This run uses the ASAP7 PDK with modified .lib files. The gates' delay, capacitance and power values were changed, so the results differ from those of the original ASAP7. The other PDK files (.lef, .gds, wire RC) are unchanged.

===== src/rtl/i4001_rom_arbiter.sv =====
// i4001_rom_arbiter
// -----------------
// Shares the single port of the i4001_rom block RAM between the CPU fetch
// path (wired-OR rom_addr bus of the i4001 array) and a host loader/debug
// port. Fetch always wins; loader accesses only use idle RAM cycles, and
// only after GUARD idle cycles have passed since fetch_valid was last high.
//
// Ports:
//   sysclk, poc_n          clock, asynchronous active-low reset
//   fetch_valid/addr/data  CPU fetch request and registered returned word
//   ld_req/we/addr/wdata   loader request (level, held until ld_ack)
//   ld_ack, ld_rdata       one-cycle completion pulse, read data (held)
//   ram_en/we/addr/wdata   RAM port drive
//   ram_rdata              synchronous RAM read data (1 cycle after ram_en)
//   stat_fetch, stat_ld_wait  saturating statistics counters
//
// Optional feature: define I4001_ROM_ARB_STATS_EN to build the statistics
// counters; otherwise the stat outputs are tied to 0.

module i4001_rom_arbiter #(
    parameter int ADDR_W = 12,
    parameter int DATA_W = 8,
    parameter int GUARD  = 2
) (
    input  logic              sysclk,
    input  logic              poc_n,
    input  logic              fetch_valid,
    input  logic [ADDR_W-1:0] fetch_addr,
    output logic [DATA_W-1:0] fetch_data,
    input  logic              ld_req,
    input  logic              ld_we,
    input  logic [ADDR_W-1:0] ld_addr,
    input  logic [DATA_W-1:0] ld_wdata,
    output logic              ld_ack,
    output logic [DATA_W-1:0] ld_rdata,
    output logic              ram_en,
    output logic              ram_we,
    output logic [ADDR_W-1:0] ram_addr,
    output logic [DATA_W-1:0] ram_wdata,
    input  logic [DATA_W-1:0] ram_rdata,
    output logic [15:0]       stat_fetch,
    output logic [15:0]       stat_ld_wait
);

    typedef enum logic [1:0] {G_NONE, G_FETCH, G_LOADER} gnt_t;
    typedef enum logic [1:0] {L_IDLE, L_PEND, L_BUSY, L_DONE} ld_state_t;

    localparam logic [3:0] GUARD_LD = 4'(GUARD);

    gnt_t       grant;
    gnt_t       gnt_q;
    ld_state_t  state;
    ld_state_t  state_nxt;
    logic [3:0] guard_cnt;
    logic       ld_we_q;

    // Combinational grant. Held at NONE during reset so the RAM port is quiet.
    always_comb begin
        grant = G_NONE;
        if (!poc_n)
            grant = G_NONE;
        else if (fetch_valid)
            grant = G_FETCH;
        else if (state == L_PEND && guard_cnt == 4'd0)
            grant = G_LOADER;
    end

    always_comb begin
        ram_en    = 1'b0;
        ram_we    = 1'b0;
        ram_addr  = '0;
        ram_wdata = '0;
        case (grant)
            G_FETCH: begin
                ram_en   = 1'b1;
                ram_addr = fetch_addr;
            end
            G_LOADER: begin
                ram_en    = 1'b1;
                ram_we    = ld_we;
                ram_addr  = ld_addr;
                ram_wdata = ld_wdata;
            end
            default: ;
        endcase
    end

    // The read/write flag is captured with the grant so the return cycle
    // knows whether ram_rdata belongs to the loader.
    always_ff @(posedge sysclk or negedge poc_n) begin
        if (!poc_n) begin
            gnt_q      <= G_NONE;
            ld_we_q    <= 1'b0;
            guard_cnt  <= 4'd0;
            state      <= L_IDLE;
            fetch_data <= '0;
            ld_rdata   <= '0;
            ld_ack     <= 1'b0;
        end else begin
            gnt_q   <= grant;
            ld_we_q <= ld_we;
            state   <= state_nxt;
            if (fetch_valid)
                guard_cnt <= GUARD_LD;
            else if (guard_cnt != 4'd0)
                guard_cnt <= guard_cnt - 4'd1;
            if (gnt_q == G_FETCH)
                fetch_data <= ram_rdata;
            if (gnt_q == G_LOADER && !ld_we_q)
                ld_rdata <= ram_rdata;
            ld_ack <= (gnt_q == G_LOADER);
        end
    end

    // L_DONE swallows one cycle so a still-held ld_req is not re-issued.
    // A request dropped while pending returns to idle rather than hanging.
    always_comb begin
        state_nxt = state;
        case (state)
            L_IDLE: if (ld_req) state_nxt = L_PEND;
            L_PEND: begin
                if (grant == G_LOADER)
                    state_nxt = L_BUSY;
                else if (!ld_req)
                    state_nxt = L_IDLE;
            end
            L_BUSY: state_nxt = L_DONE;
            L_DONE: state_nxt = L_IDLE;
            default: state_nxt = L_IDLE;
        endcase
    end

`ifdef I4001_ROM_ARB_STATS_EN
    logic [15:0] fetch_cnt;
    logic [15:0] wait_cnt;

    always_ff @(posedge sysclk or negedge poc_n) begin
        if (!poc_n) begin
            fetch_cnt <= 16'd0;
            wait_cnt  <= 16'd0;
        end else begin
            if (grant == G_FETCH && fetch_cnt != 16'hFFFF)
                fetch_cnt <= fetch_cnt + 16'd1;
            if (state == L_PEND && grant != G_LOADER && wait_cnt != 16'hFFFF)
                wait_cnt <= wait_cnt + 16'd1;
        end
    end

    assign stat_fetch   = fetch_cnt;
    assign stat_ld_wait = wait_cnt;
`else
    assign stat_fetch   = 16'd0;
    assign stat_ld_wait = 16'd0;
`endif

endmodule


===== config.mk =====
export PLATFORM = asap7
export DESIGN_NAME = i4001_rom_arbiter
export DESIGN_NICKNAME = d
export VERILOG_FILES = /design/src/rtl/i4001_rom_arbiter.sv
export SDC_FILE = /design/constraint.sdc
export NUM_CORES = 1
export LEC_CHECK = 0
export BUFFER_PORTS_ARGS = -buffer_cell BUFx2_ASAP7_75t_R
export CAP_MARGIN = 20
export CORE_MARGIN = 1
export CORE_UTILIZATION = 26
export CORNER = TC
export DETAILED_ROUTE_END_ITERATION = 8
export PLACE_DENSITY_LB_ADDON = 0.1
export SLEW_MARGIN = 20
export SYNTH_ARGS = -nofsm -noshare
export SYNTH_HDL_FRONTEND = slang
export SYNTH_SLANG_ARGS = --single-unit
export TC_NLDM_LIB_FILES = /design/modified/asap7sc7p5t_AO_RVT_TT_nldm_211120.lib /design/modified/asap7sc7p5t_INVBUF_RVT_TT_nldm_220122.lib /design/modified/asap7sc7p5t_OA_RVT_TT_nldm_211120.lib /design/modified/asap7sc7p5t_SIMPLE_RVT_TT_nldm_211120.lib /design/modified/asap7sc7p5t_SEQ_RVT_TT_nldm_220123.lib

===== constraint.sdc =====
# times in ps, capacitances in fF
create_clock -name sysclk -period 581 [get_ports sysclk]
set_input_delay 29.05 -clock sysclk [delete_from_list [all_inputs] [get_ports sysclk]]
set_output_delay 29.05 -clock sysclk [all_outputs]
set_load 1 [all_outputs]

===== asap7_excerpts/config.mk =====
# Some lines of asap7/config.mk
# A value set with ?= is a default, which the design's own settings replace.
export DONT_USE_CELLS          = *x1p*_ASAP7* *xp*_ASAP7*
export DONT_USE_CELLS          += SDF* ICG*
export IO_PLACER_H             ?= M4
export IO_PLACER_V             ?= M5
export MIN_ROUTING_LAYER       ?= M2
export MIN_CLK_ROUTING_LAYER   ?= M4
export MAX_ROUTING_LAYER       ?= M7

===== asap7_excerpts/tech.lef =====
# Some lines of asap7/lef/asap7_tech_1x_201209.lef
LAYER M2
  TYPE ROUTING ;
  DIRECTION HORIZONTAL ;
  WIDTH 0.018 ;
  PITCH 0.045 0.036 ;
END M2
LAYER M3
  TYPE ROUTING ;
  DIRECTION VERTICAL ;
  PITCH 0.036 ;
  WIDTH 0.018 ;
END M3
LAYER M4
  TYPE ROUTING ;
  DIRECTION HORIZONTAL ;
  PITCH 0.048 ;
  WIDTH 0.024 ;
END M4
LAYER M5
  TYPE ROUTING ;
  DIRECTION VERTICAL ;
  PITCH 0.048 ;
  WIDTH 0.024 ;
END M5
LAYER M6
  TYPE ROUTING ;
  DIRECTION HORIZONTAL ;
  PITCH 0.064 ;
  WIDTH 0.032 ;
END M6
LAYER M7
  TYPE ROUTING ;
  DIRECTION VERTICAL ;
  PITCH 0.064 ;
  WIDTH 0.032 ;
  TYPE ROUTING ;
  DIRECTION VERTICAL ;
END M7
# Some lines of asap7/lef/asap7sc7p5t_28_R_1x_220121a.lef
SITE asap7sc7p5t
  CLASS CORE ;
  SIZE 0.054 BY 0.270 ;
END asap7sc7p5t

===== asap7_excerpts/setRC.tcl =====
# Some lines of asap7/setRC.tcl
# kohm/um and fF/um, for estimates until the routed wires are extracted.
set_layer_rc -layer M2 -resistance 4.62311E-02 -capacitance 1.84542E-01
set_layer_rc -layer M3 -resistance 3.63251E-02 -capacitance 1.53955E-01
set_layer_rc -layer M4 -resistance 2.03083E-02 -capacitance 1.89434E-01
set_layer_rc -layer M5 -resistance 1.93005E-02 -capacitance 1.71593E-01
set_layer_rc -layer M6 -resistance 1.18619E-02 -capacitance 1.76146E-01
set_layer_rc -layer M7 -resistance 1.25311E-02 -capacitance 1.47030E-01
set_wire_rc -signal -resistance 3.23151E-02 -capacitance 1.73323E-01
set_wire_rc -clock -resistance 5.13971E-02 -capacitance 1.44549E-01

===== asap7_excerpts/modified/cells.lib =====
/* Modified .lib (not the original ASAP7 values) */
/* An excerpt, not the whole library; the values are the modified ones that the flow read. Cells:
   for some kinds of gate, the type with the most instances after synthesis of run 1. It also covers
   part of the worst setup path after layout of run 1. Delay tables are given for some arcs of that
   path, cut to the rows and columns near its slews and loads. Where several tables fit an arc's
   edges, the slowest sets its delay; tables that set no delay on this path are left out. Further
   tables are examples, with their first few index points only. All files have the units and
   conditions of the first. Everything else is left out. */
/* /design/modified/asap7sc7p5t_AO_RVT_TT_nldm_211120.lib (modified) */
library (asap7sc7p5t_AO_RVT_TT_nldm_211120) {
  delay_model : table_lookup;
  capacitive_load_unit (1,ff);
  leakage_power_unit : "1pW";
  time_unit : "1ps";
  voltage_unit : "1V";
  nom_voltage : 0.7;
  lu_table_template (delay_template_7x7_x1) {
    variable_1 : input_net_transition;
    variable_2 : total_output_net_capacitance;
  }
  power_lut_template (power_template_7x7_x1) {
    variable_1 : input_transition_time;
    variable_2 : total_output_net_capacitance;
  }
  cell (AO21x1_ASAP7_75t_R) {
    area : 0.08748;
    leakage_power () {
      value : 132.253;
    }
    pin (Y) {
      direction : output;
      function : "(A1 * A2) + (B)";
      internal_power () {
        related_pin : "B";
        when : "(!A1 * !A2)";
        rise_power (power_template_7x7_x1) {
          index_1 ("5, 10, 20");
          index_2 ("0.72, 1.44, 2.88");
          values ( \
            "0.152619, 0.15874, 0.163752", \
            "0.146337, 0.152113, 0.157309", \
            "0.140182, 0.14505, 0.151607" \
          );
        }
      }
    }
    pin (A1) {
      direction : input;
      capacitance : 0.644989;
    }
    pin (A2) {
      direction : input;
      capacitance : 0.661223;
    }
    pin (B) {
      direction : input;
      capacitance : 0.662055;
    }
  }
  cell (AO32x2_ASAP7_75t_R) {
    area : 0.13122;
    pin (Y) {
      direction : output;
      function : "(A1 * A2 * A3) + (B1 * B2)";
      timing () {
        related_pin : "A3";
        timing_sense : positive_unate;
        timing_type : combinational;
        when : "(A1 * A2 * B1 * !B2)";
        cell_fall (delay_template_7x7_x1) {
          index_1 ("40, 80, 160");
          index_2 ("1.44, 2.88, 5.76");
          values ( \
            "90.5013, 98.3461, 110.965", \
            "108.629, 116.767, 129.484", \
            "136.611, 145.246, 158.786" \
          );
        }
      }
    }
    pin (A1) {
      direction : input;
      capacitance : 0.589743;
    }
    pin (A2) {
      direction : input;
      capacitance : 0.483321;
    }
    pin (A3) {
      direction : input;
      capacitance : 0.538234;
    }
    pin (B1) {
      direction : input;
      capacitance : 0.515578;
    }
    pin (B2) {
      direction : input;
      capacitance : 0.465559;
    }
  }
}
/* /design/modified/asap7sc7p5t_INVBUF_RVT_TT_nldm_220122.lib (modified) */
library (asap7sc7p5t_INVBUF_RVT_TT_nldm_211120) {
  lu_table_template (delay_template_7x7_x1) {
    variable_1 : input_net_transition;
    variable_2 : total_output_net_capacitance;
  }
  power_lut_template (power_template_7x7_x1) {
    variable_1 : input_transition_time;
    variable_2 : total_output_net_capacitance;
  }
  cell (BUFx2_ASAP7_75t_R) {
    area : 0.0729;
    leakage_power () {
      value : 129.605;
    }
    pin (Y) {
      direction : output;
      function : "A";
      timing () {
        related_pin : "A";
        timing_sense : positive_unate;
        timing_type : combinational;
        cell_fall (delay_template_7x7_x1) {
          index_1 ("20, 40");
          index_2 ("1.44, 2.88");
          values ( \
            "25.9794, 29.2328", \
            "32.9957, 36.4295" \
          );
        }
      }
      internal_power () {
        related_pin : "A";
        rise_power (power_template_7x7_x1) {
          index_1 ("5, 10");
          index_2 ("1.44, 2.88, 5.76");
          values ( \
            "0.278069, 0.291366, 0.303374", \
            "0.272237, 0.28443, 0.298029" \
          );
        }
      }
    }
    pin (A) {
      direction : input;
      capacitance : 0.59305;
    }
  }
  cell (INVx1_ASAP7_75t_R) {
    area : 0.04374;
    leakage_power () {
      value : 46.0429;
    }
    pin (Y) {
      direction : output;
      function : "!A";
      timing () {
        related_pin : "A";
        timing_sense : negative_unate;
        timing_type : combinational;
        cell_rise (delay_template_7x7_x1) {
          index_1 ("5, 10");
          index_2 ("0.72, 1.44, 2.88");
          values ( \
            "9.18651, 13.0889, 20.7154", \
            "11.5701, 15.4491, 23.0262" \
          );
        }
      }
    }
    pin (A) {
      direction : input;
      capacitance : 0.750113;
    }
  }
}
/* /design/modified/asap7sc7p5t_OA_RVT_TT_nldm_211120.lib (modified) */
library (asap7sc7p5t_OA_RVT_TT_nldm_211120) {
  lu_table_template (delay_template_7x7_x1) {
    variable_1 : input_net_transition;
    variable_2 : total_output_net_capacitance;
  }
  cell (OA211x2_ASAP7_75t_R) {
    area : 0.11664;
    leakage_power () {
      value : 297.878;
    }
    pin (Y) {
      direction : output;
      function : "(A1 * B * C) + (A2 * B * C)";
      timing () {
        related_pin : "A1";
        timing_sense : positive_unate;
        timing_type : combinational;
        cell_rise (delay_template_7x7_x1) {
          index_1 ("5, 10");
          index_2 ("1.44, 2.88, 5.76");
          values ( \
            "29.6961, 34.4221, 42.3126", \
            "31.2866, 36.0185, 43.8997" \
          );
        }
      }
    }
    pin (A1) {
      direction : input;
      capacitance : 0.566187;
    }
    pin (A2) {
      direction : input;
      capacitance : 0.599613;
    }
    pin (B) {
      direction : input;
      capacitance : 0.456822;
    }
    pin (C) {
      direction : input;
      capacitance : 0.469167;
    }
  }
}
/* /design/modified/asap7sc7p5t_SIMPLE_RVT_TT_nldm_211120.lib (modified) */
library (asap7sc7p5t_SIMPLE_RVT_TT_nldm_211120) {
  lu_table_template (delay_template_7x7_x1) {
    variable_1 : input_net_transition;
    variable_2 : total_output_net_capacitance;
  }
  cell (AND3x2_ASAP7_75t_R) {
    area : 0.10206;
    leakage_power () {
      value : 220.932;
    }
    pin (Y) {
      direction : output;
      function : "(A * B * C)";
    }
    pin (A) {
      direction : input;
      capacitance : 0.643599;
    }
    pin (B) {
      direction : input;
      capacitance : 0.600377;
    }
    pin (C) {
      direction : input;
      capacitance : 0.636684;
    }
  }
  cell (AND5x2_ASAP7_75t_R) {
    area : 0.2916;
    pin (Y) {
      direction : output;
      function : "(A * B * C * D * E)";
      timing () {
        related_pin : "A";
        timing_sense : positive_unate;
        timing_type : combinational;
        cell_fall (delay_template_7x7_x1) {
          index_1 ("40, 80, 160");
          index_2 ("11.52, 23.04");
          values ( \
            "94.6536, 130.416", \
            "113.857, 149.825", \
            "139.946, 176.077" \
          );
        }
      }
    }
    pin (A) {
      direction : input;
      capacitance : 1.08718;
    }
    pin (B) {
      direction : input;
      capacitance : 1.03438;
    }
    pin (C) {
      direction : input;
      capacitance : 1.06582;
    }
    pin (D) {
      direction : input;
      capacitance : 1.0329;
    }
    pin (E) {
      direction : input;
      capacitance : 1.01908;
    }
  }
  cell (NAND2x1_ASAP7_75t_R) {
    area : 0.08748;
    leakage_power () {
      value : 100.359;
    }
    pin (Y) {
      direction : output;
      function : "(!A) + (!B)";
      timing () {
        related_pin : "A";
        timing_sense : negative_unate;
        timing_type : combinational;
        cell_rise (delay_template_7x7_x1) {
          index_1 ("5, 10");
          index_2 ("0.72, 1.44");
          values ( \
            "17.7448, 22.8136", \
            "20.6782, 25.9133" \
          );
        }
      }
    }
    pin (A) {
      direction : input;
      capacitance : 1.0892;
    }
    pin (B) {
      direction : input;
      capacitance : 1.08936;
    }
  }
  cell (NOR2x1_ASAP7_75t_R) {
    area : 0.08748;
    leakage_power () {
      value : 146.892;
    }
    pin (Y) {
      direction : output;
      function : "(!A * !B)";
      timing () {
        related_pin : "A";
        timing_sense : negative_unate;
        timing_type : combinational;
        cell_rise (delay_template_7x7_x1) {
          index_1 ("5, 10");
          index_2 ("0.72, 1.44, 2.88");
          values ( \
            "16.2383, 21.1471, 30.8174", \
            "18.869, 23.8165, 33.5372" \
          );
        }
      }
    }
    pin (A) {
      direction : input;
      capacitance : 1.02139;
    }
    pin (B) {
      direction : input;
      capacitance : 1.03752;
    }
  }
  cell (OR3x1_ASAP7_75t_R) {
    area : 0.08748;
    leakage_power () {
      value : 92.8593;
    }
    pin (Y) {
      direction : output;
      function : "(A) + (B) + (C)";
      timing () {
        related_pin : "A";
        timing_sense : positive_unate;
        timing_type : combinational;
        cell_rise (delay_template_7x7_x1) {
          index_1 ("5, 10");
          index_2 ("0.72, 1.44");
          values ( \
            "23.6824, 29.1297", \
            "26.6651, 32.1021" \
          );
        }
      }
    }
    pin (A) {
      direction : input;
      capacitance : 0.774877;
    }
    pin (B) {
      direction : input;
      capacitance : 0.724511;
    }
    pin (C) {
      direction : input;
      capacitance : 0.724886;
    }
  }
  cell (TIEHIx1_ASAP7_75t_R) {
    area : 0.04374;
    leakage_power () {
      value : 1.35032;
    }
    pin (H) {
      direction : output;
      function : "1";
    }
  }
}
/* /design/modified/asap7sc7p5t_SEQ_RVT_TT_nldm_220123.lib (modified) */
library (asap7sc7p5t_SEQ_RVT_TT_nldm_220123) {
  lu_table_template (delay_template_7x7) {
    variable_1 : input_net_transition;
    variable_2 : total_output_net_capacitance;
  }
  power_lut_template (passive_power_template_7x1) {
    variable_1 : input_transition_time;
  }
  cell (DFFASRHQNx1_ASAP7_75t_R) {
    area : 0.37908;
    leakage_power () {
      value : 271.242;
    }
    pin (QN) {
      direction : output;
      function : "IQN";
      timing () {
        related_pin : "CLK";
        timing_sense : non_unate;
        timing_type : rising_edge;
        cell_fall (delay_template_7x7) {
          index_1 ("40, 80");
          index_2 ("1.44, 2.88, 5.76, 11.52");
          values ( \
            "97.8123, 110.723, 129.801, 160.525", \
            "109.482, 122.396, 141.48, 172.209" \
          );
        }
      }
    }
    pin (CLK) {
      direction : input;
      capacitance : 0.495302;
      internal_power () {
        when : "(!D * !RESETN * !SETN * !QN)";
        rise_power (passive_power_template_7x1) {
          index_1 ("5, 10, 20");
          values ( \
            "0.365809, 0.361828, 0.355142" \
          );
        }
      }
    }
    pin (D) {
      direction : input;
      capacitance : 0.600997;
    }
    pin (RESETN) {
      direction : input;
      capacitance : 0.791575;
    }
    pin (SETN) {
      direction : input;
      capacitance : 1.15501;
    }
    ff (IQN,IQNN) {
      clear : "!SETN";
      clocked_on : "CLK";
      next_state : "!D";
      preset : "!RESETN";
    }
  }
}

(results with the modified .lib)
-- Cells and area after synthesis of run 1, for the excerpt's cell types
- cells by type (cell type ; number ; area (µm²)):
    BUFx2 ; 38 ; 2.770
    DFFASRHQNx1 ; 26 ; 9.856
    INVx1 ; 23 ; 1.006
    AO21x1 ; 18 ; 1.575
    AND3x2 ; 9 ; 0.919
    AO32x2 ; 7 ; 0.919
    NAND2x1 ; 2 ; 0.175
    OR3x1 ; 2 ; 0.175
    AND5x2 ; 1 ; 0.292
    OA211x2 ; 1 ; 0.117
    NOR2x1 ; 1 ; 0.087
    TIEHIx1 ; 1 ; 0.044
    types not in the excerpt (15) ; 40 ; 3.980
    all cells ; 169 ; 21.914

-- Cell delays on the worst setup path of the routed design of run 1
With extracted wires. A load is pins plus wire; the timer also models wire resistance, so a delay can differ from the table's value at that load.
- path type: register -> output
- launch clock arrival: 54.9 ps
- arc by arc (cell type ; pins ; edges ; input wire delay (ps) ; slew at the input (ps) ; fanout ; load capacitance (fF) ; cell delay (ps) ; arrival at the output (ps)):
    DFFASRHQNx1 ; CLK -> QN ; rise -> fall ; 0.0 ; 45.8 ; 4 ; 4.08 ; 120.1 ; 175.1
    AND5x2 ; A -> Y ; fall -> fall ; 0.4 ; 67.7 ; 25 ; 18.49 ; 127.4 ; 302.9
    AO32x2 ; A3 -> Y ; fall -> fall ; 4.2 ; 138.6 ; 1 ; 0.66 ; 124.5 ; 431.6
    BUFx2 ; A -> Y ; fall -> fall ; 0.0 ; 28.1 ; 1 ; 1.29 ; 28.4 ; 460.1
- arrival time: 460.2 ps
- required time: 552.0 ps
- path slack: 91.7 ps

(results with the modified .lib)
==> impl_results.md, run 1 <==
- Die height: 11.2 um
- Via count: 1,789
- Worst hold path class: in2reg
- Flops & latches, synth: 26
- Post-Syn Area: 21.9 um2
- Share of cells above drive strength 1: 44.4%
- Run status: completed
- Post-layout min period: 489 ps
- HPWL after DPL: 421 um
- Worst VDD drop: 1.31 mV
- Gate Count Post-Synth: 169
- TritonRoute pass-1 iters: 3
- Post-DR wirelength/cell: 1.55 um
- Num Clock Sinks: 26
- Nets@finish: 326
- Core area: 81.3 um2
- GRT Util Overall: 5.17%
- XOR/XNOR share of the synthesized area: 0%
- Final setup violating endpoints: 0
- Max-Cap Viols: 0
- RSZ-0062 raised after global routing: false
- Static Leak: 21.5 nW
- GR Overflow Total: 0
- Num CTS Buffers: 3
- WP data required: 552 ps
- Routed wire length: 536 um
- Adder-Cell Fraction of Synth Area: 0%
- WHS: 9.58 ps
- CP Max Fanout: 25
- Actual slew at the worst max-slew pin: 182 ps
- Max-slew violation count: 0
- Worst slew margin: 43.1%
- Simple-gate area share of the yosys netlist: 17.3%
- Vias/cell: 5.19
- Final Skew: 5.14 ps
- Clock latency on the worst-skew pair: 55 ps
- Die width: 11.2 um
- Sequential-to-total area share from yosys stat: 45.0%
- Largest net degree at the start of global routing: 29
- Ports: 116
- Number of global-route vias before repair: 1,793
- Final Hold Fails: 0
- Setup CP Type: reg2out
- Standard-cell rows: 33
- Max incr delay on CP: 127 ps
- First-iteration detailed-routing DRC count: 36
- Ys Warns: 1
- Slowest CP cell: AND5x2
- Port bufs: 83
- CP Capture Type: primary output
- CP Cell Sequence: AND5x2 > AO32x2 > BUFx2
- Clock Path Buffers: 2
- Pwr per Cell Area: 4920 nW/um2
- Gpl congestion: 0.552
- Max Fclk: 2040 MHz
- Post-synth cell types: 27
- Residual DRC: 0
- CP startpoint kind: flop
- Die area: 125 um2
- CTS tree: done
- Final TNS setup: 0 ps
- Worst Path Arrival: 460 ps
- Antenna cells: 0
- Clock-pin transition on the worst setup and hold timing paths: 46 ps
- Compound-gate portion of the synthesized area: 17.3%
- Initial Util: 27.0%
- DRT antenna net count: 0
- Synth-to-layout area growth: 37.1%
- Largest family of logic cells by synthesized area: buffers and inverters
- Clk root buf: BUFx2
- Part of the cycle the worst path needs: 84.2%
- Htree depth: 1
- First-pass GRT wire length: 827 um
- Mapped Avg Cell Area: 0.130 um2
-- flip-flops by register name, indices dropped and copies added (netlist names) --
register,flops
fetch_data,8
gnt_q,2
guard_cnt,4
ld_ack,1
ld_rdata,8
ld_we_q,1
state,2
-- final timing paths --
check,startpoint,to,slack [ps],depth (start not counted)
worst max-delay path,guard_cnt[3],ram_addr[2],92,3
min in group asynchronous,poc_n,fetch_data[2],11,3
worst max register to register,state[0],state[1],180,3
worst min-delay path,ld_req,state[0],10,4
max in group asynchronous,poc_n,guard_cnt[1],530,3
worst min register to register,ld_rdata[3],ld_rdata[3],117,2
-- cell usage after synthesis --
cell type | number | share of area [%]
BUFx2 | 38 | 13
DFFASRHQNx1 | 26 | 45
INVx1 | 23 | 4.6
AO21x1 | 18 | 7.2
AND3x1 | 9 | 3.6
AND3x2 | 9 | 4.2
AND4x1 | 8 | 3.7
AO32x2 | 7 | 4.2
AO32x1 | 5 | 2.7
AND2x2 | 4 | 1.6
AOI21x1 | 2 | 1.1
BUFx6f | 2 | 1.3
INVx3 | 2 | 0.67
NAND2x1 | 2 | 0.80
OR3x1 | 2 | 0.80
AND5x2 | 1 | 1.3
AO22x2 | 1 | 0.67
BUFx4f | 1 | 0.53
INVx2 | 1 | 0.27
NOR2x1 | 1 | 0.40
OA211x2 | 1 | 0.53
OA21x2 | 1 | 0.47
OAI21x1 | 1 | 0.53
OR2x2 | 1 | 0.40
OR3x2 | 1 | 0.47
TIEHIx1 | 1 | 0.20
TIELOx1 | 1 | 0.20
-- metal layers --
metal | wire length (um) | track usage [%]
M2 | 187 | 10.4
M3 | 207 | 8.38
M4 | 83 | 3.93
M5 | 58 | 3.27
M6 | 0 | 0
M7 | 0 | 0
-- report_power, final --
| part | switching (mW) | internal [mW] | leakage (nW) | total (mW) |
|---|---|---|---|---|
| clock | 0.0156 | 0.00868 | 0.194 | 0.0243 |
| combinational | 0.0215 | 0.0310 | 17.4 | 0.0525 |
| sequential | 0.00399 | 0.0669 | 3.97 | 0.0709 |
-- cells in the final DEF, fill, tap and decap left out, drive strengths merged, types with 2 or more instances in the layout --
| master | n |
|---|---|
| AOI21 | 2 |
| BUF | 95 |
| AO21 | 18 |
| DFFASRHQN | 26 |
| NAND2 | 2 |
| TIEHI | 26 |
| AND2 | 4 |
| AO32 | 12 |
| AND4 | 8 |
| INV | 26 |
| TIELO | 32 |
| AND3 | 18 |
| OR3 | 3 |
-- through the flow --
step	setup WS, ps	std cells	total power, mW	area (um2)	util, %
final	91.7	345	0.148	30.0	37.0
after global routing	72.9	345	0.153	30.0	37.0
after CTS	88.9	344	0.149	30.0	36.9
after detailed placement	132	334	0.125	29.2	36.0
after global placement	132	334	0.125	29.2	36.0
after floorplan	248	225	0.107	24.4	-
-- final cells by class --
type | count | area, um2
fill | 455 | 51.3
sequential | 26 | 9.86
multi-input combinational | 74 | 7.58
timing repair buffer | 92 | 6.72
tie | 58 | 2.54
tap | 66 | 1.92
inverter | 26 | 1.21
clock buffer | 3 | 0.219
-- cell families after synthesis --
logic type | Yosys count
other cells | 2
simple gates | 38
flops | 26
buf+inv | 67
compound gates | 36
-- what timing repair did --
item,in CTS,in global routing
gates resized for setup,0,0
hold buffers,7,1
setup buffers,0,0
hold endpoints to repair,29,1
-- critical path, delay by kind of cell, from the launching register on --
family | cells | cell delay, ps
simple gates | 1 | 127
compound gates | 1 | 125
flops | 1 | 120
buf+inv | 1 | 28
(Power assumes the default switching activity.)
==> inputs of run 2 (changes only) <==
- ABC_AREA: not set -> 1
- clock period: 581 -> 410 ps (I/O delays scaled with it)
(results with the modified .lib)
==> run 2 against run 1 <==
The flow now finishes with violations (negative setup slack). Setup slack got worse by 110 ps. Critical path depth grew 3. Register-to-register slack got worse by 120 ps. Clock-buffer cell count stayed put. Area after synthesis up 12%. Clock power increased by 58%. Combinational power rose to 2.7 times the previous value. Sequential power rose by 85%. Design area is 20% higher. Sequential cell count did not move. Hold slack got worse by 4.6 ps. Largest cell class unchanged. Sequential share of layout area down 5.4 points.
==> impl_results.md, run 2 <==
- Power Total: 0.312 mW (+110%)
- M3 WL post-DR: 216 um (+4.3%)
- Num Clock Sinks: 26 (unchanged)
- Post-synth cell types: 25 (-7.4%)
- Asr flop ratio synth: 100% (unchanged)
- Net Sw Frac: 29.0% (+1.2 points)
- Prevailing post-synth register cell: DFFASRHQNx1
- Post-layout min period: 430 ps
- Ys Warns: 1 (unchanged)
- Part of the power in combinational logic: 45.6% (+10 points)
- Post-synth top cells: 47 x INVx1, 33 x BUFx2, 26 x DFFASRHQNx1, 23 x NAND2x1, 16 x OAI21x1
- Initial Util: 27.0% (about the same)
- CP startpoint kind: flop
- Final setup violating endpoints: 22 (+22)
- Failing checks: negative setup slack
- Largest net degree at the start of global routing: 27 (-6.9%)
- WP buf/inv: 2 (+1)
- Clk root buf: BUFx2
- Clock latency on the worst-skew pair: 58 ps (+3 ps)
- Die width: 11.7 um (+4.9%)
- CP Capture Type: primary output
- DRT antenna net count: 0 (unchanged)
- TritonRoute pass-1 iters: 2 (-1)
- Static Leak: 30.2 nW (+40%)
- Most frequent cells in the layout: 88 x BUFx2, 47 x INVx1, 32 x TIELOx1, 32 x BUFx3
- Slowest CP cell: DFFASRHQNx1
- Worst Path Arrival: 409 ps (-51 ps)
- CTS tree: done
- Number of global-route vias before repair: 2,020 (+13%)
- M4 Wirelength: 112 um (+35%)
- GRT Util Overall: 5.04% (-0.14 points)
- CP Cell Sequence: NAND3x2 > NOR2x2 > NAND2x2 > BUFx10 > NOR2x1 > BUFx2
- Worst hold path class: in2reg
- Most common cell after layout, fill and taps aside: BUFx2
- Switching power: 0.0906 mW (+120%)
- Most common cell in the synthesized netlist: INVx1
- Share of total power in sequential cells: 42.0% (-6.0 points)
- Worst slew margin: 58.3% (+15 points)
- Clock Path Buffers: 2 (unchanged)
- Via count: 1,937 (+8.3%)
- Num CTS Buffers: 3 (unchanged)
- Final cell count without fillers: 416 (+21%)
- Mapped Avg Cell Area: 0.121 um2 (-6.4%)
- Nets@finish: 392 (+20%)
- First-iteration detailed-routing DRC count: 32 (-11%)
- Sequential-to-total area share from yosys stat: 40.0% (-5.0 points)
- Share of power burned in the clock network: 12.3% (-4.1 points)
- Final TNS setup: -357 ps (-357 ps)
- Core area: 91.3 um2 (+12%)
- Max Fclk: 2330 MHz
- Pwr per Cell Area: 8690 nW/um2 (+77%)
- Synth area leader: DFFASRHQNx1
- Share of cells above drive strength 1: 42.8% (-1.7 points)
- Synth top area share: 40.0% (-5.0 points)
- Htree depth: 1 (unchanged)
- Gpl congestion: 0.533 (-3.5%)
- Routed wire length: 567 um (+5.8%)
- Final Skew: 6.08 ps (+0.942 ps)
- Clock-pin transition on the worst setup and hold timing paths: 51 ps (+5 ps)
- GR Overflow Total: 0 (unchanged)
- Actual slew at the worst max-slew pin: 133 ps (-48.8 ps)
- Residual DRC: 0 (unchanged)
- Antenna cells: 0 (unchanged)
- Final Hold Fails: 0 (unchanged)
- RSZ-0062 raised after global routing: true
- Final worst slack: -20.0 ps (-112 ps)
- Biggest regs: fetch_data: 8 flops, ld_rdata: 8 flops, guard_cnt: 4 flops
- Place WS: 10.2 ps (-121 ps)
- Worst VDD drop: 2.63 mV (+100%)
- Synth top area cells: DFFASRHQNx1 40%, BUFx2 9.8%, INVx1 8.3%
- Synth-to-layout area growth: 45.9%
- Run status: complete, but fails checks
- Die height: 11.7 um (+4.9%)
- Max-slew violation count: 0 (unchanged)
- Vias/cell: 4.66 (-10%)
- Cell family with most CP delay: simple AND/OR/NAND/NOR gates
- WL M2: 201 um (+7.5%)
- CP Max Fanout: 12 (-52%)
- Finished Core Util: 39.3% (+2.4 points)
- WP data required: 390 ps (-162 ps)
- Post-DR wirelength/cell: 1.36 um (-12%)
- Cell Int Power: 0.222 mW (+110%)
- Setup CP Type: reg2out
- Max-Cap Viols: 0 (unchanged)
- Gate Count Post-Synth: 203 (+20%)
- First-pass GRT wire length: 900 um (+8.8%)
- Die area: 138 um2 (+10%)
- Port bufs: 83 (unchanged)
- Standard-cell rows: 35 (+6.1%)
- Part of the cycle the worst path needs: 105%
- Ports: 116 (unchanged)
- Post-Syn Area: 24.6 um2 (+12%)
- HPWL after DPL: 449 um (+6.8%)
- Placed Cells: 380 (+14%)
- Flops & latches, synth: 26 (unchanged)
- Max incr delay on CP: 118 ps (-10 ps)
==> run 2: cell count changes in the layout (fill, tap and decap cells not counted), sizes merged, moves of 10 or more <==
cell and delta:
BUF +28, INV +25, NAND2 +24, OAI21 +15, NOR2 +13, AO32 -12
AND3 -10
==> run 2: per-layer routing <==
layer | part of all wire, % | global-route usage (%) | vias up
M7 | 0 | 0 | -
M6 | 0 | 0 | 0
M5 | 6.5 | 2.04 | 0
M4 | 20 | 5.26 | 52
M3 | 38 | 8.14 | 162
M2 | 35 | 9.84 | 929
M1 | - | - | 794
==> run 2: tightest hold or removal path: cells and delay by family <==
| family | cells | cell delay, ps |
|---|---|---|
| buffers and inverters | 4 | 76 |
==> run 2: cells by family after synthesis <==
group | synth area share [%]
AO/OA/AOI/OAI | 15.0
other | 0.355
flip-flops | 40.0
AND/OR/NAND/NOR | 22.9
buffers and inverters | 21.7
==> run 2: area by class of cell <==
| type | count | area [um2] |
|---|---|---|
| tap | 70 | 2.04 |
| timing repair buffer | 120 | 9.61 |
| tie | 58 | 2.54 |
| clock buffer | 3 | 0.219 |
| multi-input combinational | 88 | 9.33 |
| sequential | 26 | 9.86 |
| fill | 499 | 55.4 |
| clock inverter | 1 | 0.0729 |
| inverter | 50 | 2.27 |
==> run 2: through the flow <==
step / hold slack, ps / instance area, um2
finish: 4.94 / 35.9
global route: 3.15 / 35.9
CTS: 1.63 / 35.2
detailed placement: 26.6 / 32.6
global placement: 27.0 / 32.6
floorplan: -9.55 / 27.1
==> run 2: path summary, 6_finish.rpt <==
check | slack, ps | cells past startpoint | from | to
worst max-delay path | -20 | 6 | guard_cnt[0] | ram_we
worst min-delay path | 5 | 4 | ld_we | ld_we_q
worst max register to register | 59 | 7 | guard_cnt[0] | guard_cnt[0]
worst min register to register | 103 | 2 | state[1] | state[1]
max in group asynchronous | 363 | 4 | poc_n | guard_cnt[0]
min in group asynchronous | 7 | 4 | poc_n | ld_rdata[6]
==> run 2: power groups by stage <==
stage / Clock, mW / Sequential, mW / Combinational (mW)
2_1_floorplan: 0 / 0.134 / 0.0894
3_3_place_gp: 0 / 0.135 / 0.127
3_5_place_dp: 0 / 0.136 / 0.127
4_1_cts: 0.0399 / 0.131 / 0.140
5_1_grt: 0.0409 / 0.133 / 0.149
6_report: 0.0385 / 0.131 / 0.142
==> run 2: timing repair <==
action	4_1_cts	5_1_grt
setup buffers	6	3
pin swaps	1	3
hold endpoints to repair	35	0
cloned	1	1
gates resized for setup	11	16
endpoints found under the setup margin	22	22
hold buffers	21	0
==> inputs of run 3 (changes only) <==
- HOLD_SLACK_MARGIN: not set -> 12.0
(results with the modified .lib)
==> run 3 against run 2 <==
Critical path type unchanged. Clock power about the same. The flow still finishes with violations (negative setup slack). Clock skew increased by 0.40 ps. Sequential share of layout area decreased by 0.70 points. Highest routed layer unchanged. Utilization increased by 1.0 points. Sequential cell count unchanged.
==> impl_results.md, run 3 (synthesis gave the netlist of run 2 again) <==
- Fillers: 508 (+1.8%)
- WP data required: 390 ps (about the same)
- TritonRoute pass-1 iters: 2 (unchanged)
- GRT Util Overall: 5.18% (+0.14 points)
- Num Clock Sinks: 26 (unchanged)
- WL M2: 203 um (+1.0%)
- Final setup violating endpoints: 22 (unchanged)
- Port bufs: 83 (unchanged)
- Final Hold Fails: 0 (unchanged)
- Post-Layout Inst Area: 36.9 um2 (+2.6%)
- Placed cell areas: 32.6 um2 (unchanged)
- CP Cell Sequence: NAND3x2 > NOR2x2 > NAND2x2 > BUFx10 > NOR2x1 > BUFx2
- Synth-to-layout area growth: 49.8%
- Die height: 11.7 um (unchanged)
- HPWL after DPL: 449 um (unchanged)
- Most frequent cells in the layout: 101 x BUFx2, 47 x INVx1, 32 x TIELOx1, 32 x BUFx3
- Die area: 138 um2 (unchanged)
- Cell Int Power: 0.237 mW (+7.2%)
- Nets@finish: 405 (+3.3%)
- First-pass GRT wire length: 930 um (+3.3%)
- Worst slew margin: 58.5% (+0.16 points)
- Cell family with most CP delay: simple AND/OR/NAND/NOR gates
- WP buf/inv: 2 (unchanged)
- CP Max Fanout: 12 (unchanged)
- Max Fclk: 2330 MHz (about the same)
- Share of total power in sequential cells: 39.6% (-2.4 points)
- CP startpoint kind: flop
- First-iteration detailed-routing DRC count: 19 (-41%)
- M4 Wirelength: 110 um (-1.8%)
- Final Skew: 6.48 ps (+0.401 ps)
- M3 WL post-DR: 228 um (+5.6%)
- Num CTS Buffers: 3 (unchanged)
- Max-slew violation count: 0 (unchanged)
- Slowest CP cell: DFFASRHQNx1
- Gpl congestion: 0.533 (unchanged)
- Standard-cell rows: 35 (unchanged)
- Antenna cells: 0 (unchanged)
- Most common cell after layout, fill and taps aside: BUFx2
- Finished Core Util: 40.4% (+1.0 points)
- Switching power: 0.0946 mW (+4.4%)
- Clk root buf: BUFx2
- WHS: 14.8 ps (+9.82 ps)
- Place WS: 10.2 ps (unchanged)
- Worst Path Arrival: 410 ps (about the same)
- Routed wire length: 579 um (+2.1%)
- Max incr delay on CP: 118 ps (about the same)
- RSZ-0062 raised after global routing: true
- Post-layout min period: 430 ps (+0.111 ps)
- Net Sw Frac: 28.5% (-0.54 points)
- Clock latency on the worst-skew pair: 59 ps (about the same)
- Ports: 116 (unchanged)
- Biggest regs: fetch_data: 8 flops, ld_rdata: 8 flops, guard_cnt: 4 flops
- Via count: 2,001 (+3.3%)
- Run status: complete, but fails checks
- Number of global-route vias before repair: 2,101 (+4.0%)
- Post-DR wirelength/cell: 1.35 um (-0.98%)
- Max-Cap Viols: 0 (unchanged)
- Final worst slack: -20.1 ps (-0.112 ps)
- CP Capture Type: primary output
- Clock Path Buffers: 2 (unchanged)
- GR Overflow Total: 0 (unchanged)
- Share of cells above drive strength 1: 44.8% (+2.1 points)
- FF-to-FF Start: gnt_q[1]
- Final TNS setup: -358 ps (-0.590 ps)
- CTS tree: done
- Crit path from: guard_cnt[0]
- Htree depth: 1 (unchanged)
- Share of power burned in the clock network: 11.7% (-0.6 points)
- Clock-pin transition on the worst setup and hold timing paths: 51 ps (about the same)
- Setup CP Type: reg2out
- Worst VDD drop: 2.69 mV (+2.4%)
- Worst hold path class: in2async
- Static Leak: 31.1 nW (+2.9%)
- Largest net degree at the start of global routing: 20 (-26%)
- Core area: 91.3 um2 (unchanged)
- Residual DRC: 0 (unchanged)
- Actual slew at the worst max-slew pin: 133 ps (-0.509 ps)
- Die width: 11.7 um (unchanged)
- Part of the cycle the worst path needs: 105% (about the same)
- Initial Util: 27.0% (unchanged)
- Pwr per Cell Area: 9000 nW/um2 (+3.6%)
- Part of the power in combinational logic: 48.8% (+3.2 points)
- DRT antenna net count: 0 (unchanged)
- Vias/cell: 4.66 (+0.17%)
- Failing checks: negative setup slack
run 3: cell types whose count changed in the layout (fill, tap and decap cells not counted), sizes merged:
cell,delta
BUF,+13
run 3: area by class of cell:
class	count	area (um2)	area share [%]
Timing Repair Buffer	133	10.6	28.6
Sequential cell	26	9.86	26.7
Multi-Input combinational cell	88	9.33	25.3
Tie cell	58	2.54	6.88
Inverter	50	2.27	6.17
Tap cell	70	2.04	5.53
Clock buffer	3	0.219	0.593
Clock inverter	1	0.0729	0.198
run 3: metal layers:
layer	track usage, %	part of all wire (%)	up-vias
M5	2.04	6.4	0
M3	8.62	39	161
M6	0	0	0
M2	10.1	35	968
M7	0	0	-
M1	-	-	820
M4	5.20	19	52
run 3: metrics by stage:
stage	std cells	total power [mW]
floorplan	259	0.224
global placement	380	0.262
detailed placement	380	0.262
CTS	425	0.330
global route	429	0.343
finish	429	0.332
run 3: worst register-to-register path: stages (launching register included):
cell	delay, ps
DFFASRHQNx1	137
NOR2x2	47
NAND2x2	20
BUFx3	42
NAND2x1	40
OA21x2	31
BUFx2	20
run 3: path summary, 6_finish.rpt:
path	endpoint	slack, ps	cells past startpoint
worst min register to register	state[1]	103	2
max in group asynchronous	state[1]	308	6
worst min-delay path	state[0]	15	5
min in group sysclk	guard_cnt[2]	24	5
worst max register to register	ld_rdata[4]	55	6
worst max-delay path	ram_we	-20	6
run 3: what timing repair did:
action | CTS | global route
setup endpoints to repair | 22 | 22
cloned | 1 | 1
pin swaps | 1 | 3
gates resized for setup | 11 | 16
hold buffers | 34 | 0
endpoints found under the hold margin | 37 | 0
setup buffers | 6 | 3
run 3: power by group through the flow:
stage | clock [mW] | combinational (mW) | sequential, mW
final | 0.0388 | 0.162 | 0.131
after global routing | 0.0410 | 0.170 | 0.133
after CTS | 0.0399 | 0.159 | 0.132
after detailed placement | 0 | 0.127 | 0.136
after global placement | 0 | 0.127 | 0.135
after floorplan | 0 | 0.0894 | 0.134
